<file path="src/rtl/digit_entry_editor.sv">
// Multi-digit entry editor: synchronised, debounced buttons drive a cursor over
// NUM_DIGITS digits, with up/down auto-repeat and an enter capture into value_o.
module digit_entry_editor #(
   parameter int NUM_DIGITS      = 4,
   parameter int MAX_DIGIT       = 9,
   parameter int WRAP            = 0,
   parameter int DEBOUNCE_CYCLES = 4,
   parameter int REPEAT_DELAY    = 8,
   parameter int REPEAT_RATE     = 4
) (
   input  logic                                                 clk,
   input  logic                                                 rst,
   input  logic [4:0]                                           btn,
   input  logic                                                 enable,
   input  logic                                                 load,
   input  logic [4*NUM_DIGITS-1:0]                              load_value,
   output logic [4*NUM_DIGITS-1:0]                              digits_o,
   output logic [((NUM_DIGITS > 1) ? $clog2(NUM_DIGITS) : 1)-1:0] cursor_o,
   output logic [4*NUM_DIGITS-1:0]                              value_o,
   output logic                                                 done
);

   localparam int CW   = (NUM_DIGITS > 1) ? $clog2(NUM_DIGITS) : 1;
   localparam int DW   = 4 * NUM_DIGITS;
   localparam int TMAX = (REPEAT_DELAY > REPEAT_RATE) ? REPEAT_DELAY : REPEAT_RATE;
   localparam int TW   = $clog2(TMAX + 1);
   localparam int DBW  = (DEBOUNCE_CYCLES > 1) ? $clog2(DEBOUNCE_CYCLES) : 1;

   localparam logic [DBW-1:0] DB_LAST  = DBW'(DEBOUNCE_CYCLES - 1);
   localparam logic [DBW-1:0] DB_ONE   = DBW'(1);
   localparam logic [TW-1:0]  T_DELAY  = TW'(REPEAT_DELAY);
   localparam logic [TW-1:0]  T_RATE   = TW'(REPEAT_RATE);
   localparam logic [TW-1:0]  T_ONE    = TW'(1);
   localparam logic [3:0]     MAX_D    = 4'(MAX_DIGIT);
   localparam logic [CW-1:0]  CUR_LAST = CW'(NUM_DIGITS - 1);
   localparam logic [CW-1:0]  CUR_ONE  = CW'(1);

   localparam logic [1:0] IDLE   = 2'd0;
   localparam logic [1:0] HOLD   = 2'd1;
   localparam logic [1:0] REPEAT = 2'd2;

   logic [4:0]                  sync1_r, sync2_r, deb_r, deb_d_r;
   logic [DBW-1:0]              db_cnt_r [5];
   logic [NUM_DIGITS-1:0][3:0]  digits_r, digits_s;
   logic [CW-1:0]               cursor_r, cursor_s;
   logic [DW-1:0]               value_r, value_s;
   logic                        done_r, done_s;
   logic [1:0]                  state_r, state_s;
   logic                        dir_r, dir_s;
   logic [TW-1:0]               cnt_r, cnt_s;
   logic [4:0]                  press_s;
   logic                        holding_s, exit_s, due_s;

   function automatic logic [3:0] step_digit(input logic [3:0] d, input logic down);
      logic [3:0] r;
      if (down) begin
         if (d == 4'd0) r = (WRAP != 0) ? MAX_D : 4'd0;
         else           r = d - 4'd1;
      end else begin
         if (d >= MAX_D) r = (WRAP != 0) ? 4'd0 : MAX_D;
         else            r = d + 4'd1;
      end
      return r;
   endfunction

   // left moves towards the most significant digit, right towards digit 0
   function automatic logic [CW-1:0] move_cursor(input logic [CW-1:0] c, input logic right);
      logic [CW-1:0] r;
      if (right) begin
         if (c == '0) r = (WRAP != 0) ? CUR_LAST : '0;
         else         r = c - CUR_ONE;
      end else begin
         if (c == CUR_LAST) r = (WRAP != 0) ? '0 : CUR_LAST;
         else               r = c + CUR_ONE;
      end
      return r;
   endfunction

   function automatic logic [NUM_DIGITS-1:0][3:0] clamp_digits(input logic [DW-1:0] v);
      logic [NUM_DIGITS-1:0][3:0] r;
      for (int k = 0; k < NUM_DIGITS; k++) begin
         r[k] = (v[4*k +: 4] > MAX_D) ? MAX_D : v[4*k +: 4];
      end
      return r;
   endfunction

   // Button synchronisers and per-button debounce counters.
   always_ff @(posedge clk or posedge rst) begin
      if (rst) begin
         sync1_r <= 5'd0;
         sync2_r <= 5'd0;
         deb_r   <= 5'd0;
         deb_d_r <= 5'd0;
         for (int k = 0; k < 5; k++) db_cnt_r[k] <= '0;
      end else begin
         sync1_r <= btn;
         sync2_r <= sync1_r;
         deb_d_r <= deb_r;
         for (int k = 0; k < 5; k++) begin
            if (sync2_r[k] == deb_r[k]) begin
               db_cnt_r[k] <= '0;
            end else if (db_cnt_r[k] == DB_LAST) begin
               deb_r[k]    <= sync2_r[k];
               db_cnt_r[k] <= '0;
            end else begin
               db_cnt_r[k] <= db_cnt_r[k] + DB_ONE;
            end
         end
      end
   end

   // Event arbitration, edit actions and the auto-repeat timer.
   always_comb begin
      press_s   = deb_r & ~deb_d_r;
      holding_s = (state_r != IDLE);
      exit_s    = holding_s && !(dir_r ? deb_r[3] : deb_r[2]);
      due_s     = holding_s && !exit_s && (cnt_r == T_ONE);
      digits_s  = digits_r;
      cursor_s  = cursor_r;
      value_s   = value_r;
      done_s    = 1'b0;
      state_s   = state_r;
      cnt_s     = cnt_r;
      dir_s     = dir_r;
      if (!enable) begin
         state_s = IDLE;
         cnt_s   = '0;
         if (load) begin
            digits_s = clamp_digits(load_value);
            cursor_s = '0;
         end else begin
            digits_s = digits_r;
         end
      end else if (load) begin
         // load freezes the repeat timer rather than cancelling it
         digits_s = clamp_digits(load_value);
         cursor_s = '0;
      end else begin
         if (exit_s) begin
            state_s = IDLE;
            cnt_s   = '0;
         end else if (due_s) begin
            state_s = REPEAT;
            cnt_s   = T_RATE;
         end else if (holding_s) begin
            cnt_s = cnt_r - T_ONE;
         end else begin
            cnt_s = cnt_r;
         end
         if (press_s[4]) begin
            value_s = digits_r;
            done_s  = 1'b1;
         end else if (!holding_s && (press_s[2] || press_s[3])) begin
            dir_s              = !press_s[2];
            digits_s[cursor_r] = step_digit(digits_r[cursor_r], dir_s);
            state_s            = HOLD;
            cnt_s              = T_DELAY;
         end else if (due_s) begin
            digits_s[cursor_r] = step_digit(digits_r[cursor_r], dir_r);
         end else if (press_s[0]) begin
            cursor_s = move_cursor(cursor_r, 1'b0);
         end else if (press_s[1]) begin
            cursor_s = move_cursor(cursor_r, 1'b1);
         end else begin
            done_s = 1'b0;
         end
      end
   end

   // Editor state and output registers.
   always_ff @(posedge clk or posedge rst) begin
      if (rst) begin
         digits_r <= '0;
         cursor_r <= '0;
         value_r  <= '0;
         done_r   <= 1'b0;
         state_r  <= IDLE;
         cnt_r    <= '0;
         dir_r    <= 1'b0;
      end else begin
         digits_r <= digits_s;
         cursor_r <= cursor_s;
         value_r  <= value_s;
         done_r   <= done_s;
         state_r  <= state_s;
         cnt_r    <= cnt_s;
         dir_r    <= dir_s;
      end
   end

   assign digits_o = digits_r;
   assign cursor_o = cursor_r;
   assign value_o  = value_r;
   assign done     = done_r;

endmodule

</file>
<file path="config.mk">
export PLATFORM = asap7
export DESIGN_NAME = digit_entry_editor
export DESIGN_NICKNAME = d
export VERILOG_FILES = /design/src/rtl/digit_entry_editor.sv
export SDC_FILE = /design/constraint.sdc
export NUM_CORES = 1
export LEC_CHECK = 0
export BUFFER_PORTS_ARGS = -buffer_cell BUFx2_ASAP7_75t_R
export CAP_MARGIN = 30
export CORE_ASPECT_RATIO = 2
export CORE_UTILIZATION = 55
export CORNER = TC
export DETAILED_ROUTE_END_ITERATION = 10
export GPL_TIMING_DRIVEN = 0
export PLACE_DENSITY = 0.78
export SLEW_MARGIN = 20
export SYNTH_ARGS = -nofsm -noshare
export SYNTH_HDL_FRONTEND = slang
export SYNTH_SLANG_ARGS = --single-unit
</file>
<file path="constraint.sdc">
# times in ps, capacitances in fF
create_clock -name clk -period 520 [get_ports clk]
set_input_delay 104 -clock clk [delete_from_list [all_inputs] [get_ports clk]]
set_output_delay 104 -clock clk [all_outputs]
set_load 10 [all_outputs]
</file>
Yosys cells after proc, flatten, opt, wreduce, memory -nomap -nowiden
Index checks and enable logic that the tools add are counted.
{ "word_totals": {"output_inout_bits": 35, "ff_bits": 72, "in_bits": 25} }
{ "op_classes": {"n_eq_ne": 16, "n_bitwise": 9, "mux": 66, "reduce_logical": 25, "addsub": 10, "n_lt_le_gt_ge": 7} }
{ "ops": {"columns": ["op", "count"], "rows": [
  ["4-bit two-way mux", 26],
  ["16-bit two-way mux", 6],
  ["2-bit two-way mux", 26],
  ["16-bit bitwise mux", 2],
  ["4-bit greater-than comparator, second input constant", 4],
  ["2-bit by 1-bit adder with 2-bit output, second input constant", 6],
  ["2-bit equality test, second input constant", 6],
  ["2-bit AND reduction", 5],
  ["4-bit binary-select mux with 2-bit select", 1],
  ["4-bit demux with 2-bit select", 1],
  ["2-bit != test, second input constant", 4],
  ["4-bit by 1-bit subtractor with 4-bit output, second input constant", 2],
  ["1-bit NOT", 7],
  ["3-bit AND reduction", 2],
  ["3-bit nonzero test", 2],
  ["5-bit AND", 1],
  ["1-bit equality test", 5],
  ["1-bit logical AND", 5],
  ["5-bit NOT", 1],
  ["5-bit AND reduction", 1],
  ["4-bit by 1-bit adder with 4-bit output, second input constant", 1],
  ["4-bit by 1-bit equality test with 1-bit output, second input constant", 1],
  ["4-bit greater-or-equal comparator, second input constant", 1],
  ["1-bit zero test", 4],
  ["other kinds (9)", 13]
]} }

Depth between registers and ports, before layout
Gate-level depths: netlist (run 1).
{ "depth": {"ltp_word": 17, "mapped_depth": 7, "depth_no_buf": 6} }

Least setup slack after synthesis (run 1)
No wires, ideal clock.
{ "synth_timing": {"path_type": "register -> register", "from": "register cursor_r[1] (netlist: cursor_o[1])", "to": "register digits_r (netlist bit digits_o[11])", "setup_slack_ps": 200.6, "required_time_ps": 492.5, "arrival_ps": 292.0, "path_buffers": 1, "path_stages_with_launch": 8, "cell_sequence": "DFFASRHQNx1 > BUFx6f > AND2x4 > AO211x2 > AO222x2 > AO221x2 > OR4x1 > AOI22x1"} }
{ "synth_via": {"elab_chain_len": 16} }
{ "synth_lines": {"columns": ["element", "line_no", "source"], "rows": [
  ["from (decl)", "45", "logic [CW-1:0] cursor_r, cursor_s;"],
  ["from (signal assigned)", "182", "cursor_r <= cursor_s;"],
  ["4-bit binary-select mux with 2-bit select", "155, 159", null],
  ["4-bit two-way mux (implied by the code)", "155, 159", null],
  ["4-bit by 1-bit adder with 4-bit output, or another cell as far along", "61", "else r = d + 4'd1;"],
  ["4-bit two-way mux (on tied branches)", "60, 57", null],
  ["4-bit two-way mux", "56", "if (down) begin"],
  ["4-bit two-way mux", "158", "end else if (due_s) begin"],
  ["4-bit two-way mux", "153", "end else if (!holding_s && (press_s[2] || press_s[3])) begin"],
  ["4-bit two-way mux", "150", "if (press_s[4]) begin"],
  ["4-bit two-way mux", "134", "end else if (load) begin"],
  ["4-bit two-way mux", "125", "if (!enable) begin"],
  ["16-bit bitwise mux", "159", "digits_s[cursor_r] = step_digit(digits_r[cursor_r], dir_r);"],
  ["16-bit two-way mux", "158", null],
  ["16-bit two-way mux (*)", "153", null],
  ["16-bit two-way mux (*)", "150", null],
  ["16-bit two-way mux (*)", "134", null],
  ["16-bit two-way mux (*)", "125", null],
  ["to (signal assigned)", "181", "digits_r <= digits_s;"],
  ["to (decl)", "44", "logic [NUM_DIGITS-1:0][3:0] digits_r, digits_s;"]
]} }
Mark *: on every way between the ends. The rest lies on a longest branch, timed or not. The select of a mux whose other input is x is not followed.
A chain may end at the register's enable or synchronous reset.

Final worst setup path (run 1)
{ "layout_timing": {"from": "register cursor_r[1] (netlist: cursor_o[1])", "to": "output port cursor_o[1] in the netlist's numbering"} }
{ "layout_lines": {"columns": ["element", "line_no", "source"], "rows": [
  ["to (decl)", "18", "output logic [((NUM_DIGITS > 1) ? $clog2(NUM_DIGITS) : 1)-1:0] cursor_o,"]
]} }
No word-level cell between the ends.

==> results of run 1 <==
==> cells by family after synthesis <==
family                    Yosys count
AOI/OAI and AO/OA                 111
xor gates and xnor gates           11
buffers and inverters              75
DFF                                72
other                               1
and+or+nand+nor                   132
==> sequential cells by signal, indices dropped and copies added, names as in the netlist <==
signal and flops:
sync2_r 5, dir_r 1, deb_d_r 5, deb_r 5, cnt_r 4, state_r 2
value_o 16, sync1_r 5, db_cnt_r 10, digits_o 16, done 1, cursor_o 2
==> critical path, delay by kind of cell (launching register included) <==
kind,cells,cell delay (ps)
DFF,1,81
buffers and inverters,3,104
==> layout by cell type, fill, tap and decap left out, drive strengths merged <==
master and instances:
AO21 13, AOI22 3, XOR2 10, AOI211 7, OA221 1, OR2 5, AOI21 12, OA211 8
INV 66, AO221 2, TIEHI 72, AO22 4, OR3 19, AO32 7, AO211 10, OA31 1
OA21 38, NAND3 1, AO222 1, AND3 14, AND5 3, OR4 6, NOR3 1, AO31 1
OAI22 2, NOR2 20, NAND2 22, AND2 32, AND4 9, DFFASRHQN 72, BUF 85, OAI21 1
XNOR2 1
==> final timing paths <==
kind                                  start           end  slack, ps  cells past startpoint
worst max-delay path            cursor_o[1]   cursor_o[1]        165                      3
worst max register to register  cursor_o[1]  digits_o[11]        179                      7
worst min register to register   sync1_r[2]    sync2_r[2]         42                      1
min in group asynchronous               rst    sync2_r[2]         45                      2
max in group asynchronous               rst      deb_r[1]        404                      3
worst min-delay path                 btn[1]    sync1_r[1]         38                      1
==> where the power goes <==
| part | leakage [nW] | switching, mW | internal [mW] |
|---|---|---|---|
| combinational | 32.1 | 0.273 | 0.180 |
| clock | 2.00 | 0.0591 | 0.0492 |
| sequential | 12.6 | 0.0392 | 0.222 |
| total | 46.7 | 0.371 | 0.452 |
==> layer usage <==
layer  part of all wire [%]  track usage (%)  vias to the layer above
M7                        0                0                        -
M6                        0                0                        0
M5                      3.1             3.24                        0
M4                       10             3.43                       34
M3                       52             19.6                      279
M2                       35             20.5                     2355
M1                        -                -                     1590
==> layout make-up <==
cell class                      count  area (um2)
Fill cell                         602        33.9
Multi-Input combinational cell    254        28.2
Sequential cell                    72        27.3
Timing Repair Buffer               61        4.94
Tap cell                          108        3.15
Tie cell                           72        3.15
Inverter                           62        2.81
Clock buffer                       11        1.30
Buffer                             13        1.17
Clock inverter                      4       0.335
==> metrics, run 1 <==
status=complete, no violations; worst skew pair latency=64 ps; critical setup path kind=reg2out; Simple-Gate Fraction of Synth Area=20.5%; Worst Setup Slack, final=165 ps; power per cell area=11400 mW/mm2; largest family of logic cells by synthesized area=compound AO/OA/AOI/OAI gates; Post-CTS Setup Inserts=0; adder-cell share of the synthesized area=0%; root buf cell=BUFx4; area grow syn2layout=21.6%; worst slack, placed=170 ps; post-synthesis xor/xnor area fraction=2.96%; Final Cell Area=72.4 um2; Max VDD drop=2.27 mV; RSZ-0062 raised after global routing=false; Syn Inst Count=402; final setup fails=0; final wirelength=1.16 mm; fin crit period=355 ps; DP Cell Count=642; Final Net Count=570; WP data arrival=251 ps; Slew @ Worst Pin=75.9 ps; Synth area leader=DFFASRHQNx1; initial core utilization=56.0%; Power Total=823 uW; Post-DP Area=70.7 um2; port bufs=59; Compound-Gate Fraction of Synth Area=24.0%; static leakage=46.7 nW; DRC viols=0; routed wl M3=601 um; top-count cell post-synth=DFFASRHQNx1; slowest CP cell=DFFASRHQNx1; Max Cap Viol=0; Worst Clk Skew=4.54 ps; synth warn=1; fin crit share=68.3%; share of cells above drive strength 1=37.3%; Slew Limit Headroom=76.3%; Hold Fails Final Rpt=0; Seq cells post-synth=72; CTS tree=built; GRT Overall Usage=9.52%; Detailed Place HPWL=905 um; achievable clock frequency=2820 MHz; ANT nets after route=0; GRT Residual Overflow=0; Worst Path Required=416 ps; row count=54; CP Capture Type=primary output; Critical Path Start Type=flop; async set-reset flop share out of synthesis=100%; vias in the first global route=3947; DR WL/cell=1.77 um; Fin Hold WS=38.1 ps; core area=106 um2; Slew Viols, Final=0; leading cell types by count after synthesis=DFFASRHQNx1 (72), INVx1 (58), OA21x2 (38), AND2x2 (30), NAND2x1 (21); syn_area_per_cell=0.148 um2; I/O pins=60; Final Core Density=68.1%; top_reg_cell synth=DFFASRHQNx1; Die Ht=16.7 um; Distinct cells, synth=40; pin count of the biggest net entering global routing=33; total number of vias=4258; slowest stage delay, CP=81 ps; CTS clock-pin slew for the worst setup and hold paths=24 ps; CTS H-Tree Depth=3; Crit Path Max Fanout=10; Min-Delay Path Class=in2reg; post-cts resize count=0; GP Congestion=0.544; Die W=9.35 um; setup TNS=0 ps; die area=156 um2; synthesized cell area=59.5 um2; # clock sinks=72; wl on M2=403 um; clk buf depth=2; ranking of synthesized cells by area=DFFASRHQNx1 (46%), OA21x2 (6.5%), AND2x2 (4.4%); clock buffer count from CTS=9; n_diodes=0; Routed M4 length=119 um; first-pass GRT wire length=1.88 mm; Initial DRC Count=70; critical-path cell list=INVx2 > BUFx6f > BUFx2; cts hold-fix bufs=0; fin cells=657; Synth top area share=45.9%; TritonRoute pass-1 iters=3; register area share after synthesis=45.9%; drt via density=6.48
(Power assumes the default switching activity.)
==> run 2, diff against run 1 <==
CORE_UTILIZATION = 53   (was 55)
clock period = 305 ps   (was 520 ps; I/O delays follow)
==> run 2 against run 1 <==
The flow now finishes with violations (setup timing); sequential cell count stayed put; final area up 3.8%; global-route usage increased by 0.36 points; core utilization is 0.19 points lower; critical path depth increased by 5.
==> metrics, run 2 (synthesis gave the netlist of run 1 again) <==
status=complete, but fails checks (was complete, no violations); failing checks=setup timing; GRT Overall Usage=9.89% (was 9.52%); CP Capture Type=flop (was primary output); GP Congestion=0.600 (was 0.544); final setup fails=16 (was 0); Worst Clk Skew=4.20 ps (was 4.54 ps); Crit Path Max Fanout=7 (was 10); Die Ht=17.0 um (was 16.7 um); final wirelength=1.27 mm (was 1.16 mm); total number of vias=4347 (was 4258); Hold Startpoint=btn[0] (was btn[1]); initial core utilization=53.8% (was 56.0%); first-pass GRT wire length=1.98 mm (was 1.88 mm); Power Total=1.45 mW (was 823 uW); Final Core Density=67.9% (was 68.1%); wl on M2=355 um (was 403 um); port bufs=59 (unchanged); CTS H-Tree Depth=3 (unchanged); achievable clock frequency=3110 MHz; Detailed Place HPWL=975 um (was 905 um); DR WL/cell=1.85 um (was 1.77 um); CTS tree=built (unchanged); ANT nets after route=0 (unchanged); Worst Path Required=349 ps (was 416 ps); Max Cap Viol=0 (unchanged); root buf cell=BUFx4 (unchanged); Worst R2R Setup Slack=-16 ps (was 179 ps); Routed M4 length=96 um (was 119 um); commonest cells after routing, fill and taps aside=BUFx2 (76), DFFASRHQNx1 (72), TIEHIx1 (72), INVx1 (57), OA21x2 (38) (was DFFASRHQNx1 (72), TIEHIx1 (72), BUFx2 (69), INVx1 (57), OA21x2 (38)); GRT Residual Overflow=0 (unchanged); RSZ-0062 raised after global routing=true (was false); clock buffer count from CTS=9 (unchanged); Min-Delay Path Class=in2reg (unchanged); Critical R2R Capture=digits_o[11] (unchanged); power per cell area=19300 mW/mm2 (was 11400 mW/mm2); DRC viols=0 (unchanged); die area=161 um2 (was 156 um2); Critical Path Start Type=flop (unchanged); n_diodes=0 (unchanged); vias in the first global route=4221 (was 3947); area grow syn2layout=26.3% (was 21.6%); Final Net Count=595 (was 570); Hold Path Stages=2 (was 1); TritonRoute pass-1 iters=4 (was 3); fin crit period=321 ps; row count=55 (was 54); drt via density=6.35 (was 6.48); Slew Viols, Final=0 (unchanged); WP data arrival=365 ps (was 251 ps); Worst R2R Path Depth=8 (was 7); Max VDD drop=4.51 mV (was 2.27 mV); CTS clock-pin slew for the worst setup and hold paths=24 ps (about the same); # clock sinks=72 (unchanged); pin count of the biggest net entering global routing=33 (unchanged); clk buf depth=2 (unchanged); worst skew pair latency=64 ps (about the same); Slew Limit Headroom=74.9% (was 76.3%); Worst Hold Endpoint=sync1_r[0] (was sync1_r[1]); critical setup path kind=reg2reg (was reg2out); commonest non-fill, non-tap cell in the layout=BUFx2; Initial DRC Count=55 (was 70); routed wl M3=761 um (was 601 um); static leakage=51.9 nW (was 46.7 nW); fin crit share=105%; worst slack, placed=-36.7 ps (was 170 ps); Worst Setup Slack, final=-16.3 ps (was 165 ps); core area=111 um2 (was 106 um2); share of cells above drive strength 1=40.5% (was 37.3%); FF-to-FF Start=cursor_o[1] (unchanged); setup TNS=-153 ps (was 0 ps); fin cells=685 (was 657); Slew @ Worst Pin=80.2 ps (was 75.9 ps); Hold Fails Final Rpt=0 (unchanged); Die W=9.49 um (was 9.35 um); DP Cell Count=644 (was 642); I/O pins=60 (unchanged)
run 2: changes by cell type in the layout (fill, tap and decap cells not counted), sizes merged:
cell / change
BUF: +26
run 2: worst max-delay path by stage:
stage	slack, ps	startpoint	end	depth (start not counted)
6_report	-16	cursor_o[1]	digits_o[11]	8
4_1_cts	-11	cursor_o[1]	digits_o[3]	9
2_1_floorplan	-12	cursor_o[1]	digits_o[11]	7
3_5_place_dp	-37	cursor_o[1]	digits_o[11]	7
3_3_place_gp	-35	cursor_o[1]	digits_o[11]	7
5_1_grt	-22	cursor_o[1]	digits_o[3]	9
run 2: power breakdown:
part | leakage, nW | internal, mW | switching [mW]
clock | 2.00 | 0.0838 | 0.101
combinational | 37.3 | 0.339 | 0.482
sequential | 12.6 | 0.379 | 0.0645
run 2: worst max-delay path, cell delays in order, from the launching register on:
cell and delay (ps):
DFFASRHQNx1 63, BUFx6f 26, BUFx6f 20, AND2x4 21, AO211x2 26, AO222x2 43, AO221x2 43, OR4x1 40
AOI22x1 17
run 2: through the flow:
step	hold slack (ps)	area [um2]
after floorplan	46.6	62.6
after global placement	46.8	70.1
after detailed placement	47.5	70.8
after CTS	10.1	74.5
after global routing	7.61	75.1
final	12.0	75.1
run 2: area by class of cell:
cell class / count / area [um2]
tie: 72 / 3.15
tap: 110 / 3.21
fill: 582 / 35.5
inverter: 62 / 2.90
timing repair buffer: 86 / 7.33
clock buffer: 12 / 1.34
sequential: 72 / 27.3
buffer: 13 / 1.28
multi-input combinational: 254 / 28.3
clock inverter: 4 / 0.335
run 2: timing repair:
item / CTS / global route
setup buffers: 15 / 2
cloned: 1 / 1
gates resized for setup: 1 / 11
hold endpoints to repair: 15 / 0
pin swaps: 7 / 12
setup endpoints to repair: 17 / 23
hold buffers: 6 / 0
run 2: routing by layer:
layer / share of wire [%] / GRT usage, % / vias up
M6: 0 / 0 / 0
M2: 28 / 16.2 / 2390
M4: 7.6 / 2.71 / 70
M5: 4.3 / 3.89 / 0
M7: 0 / 0 / -
M3: 60 / 24.5 / 246
M1: - / - / 1641
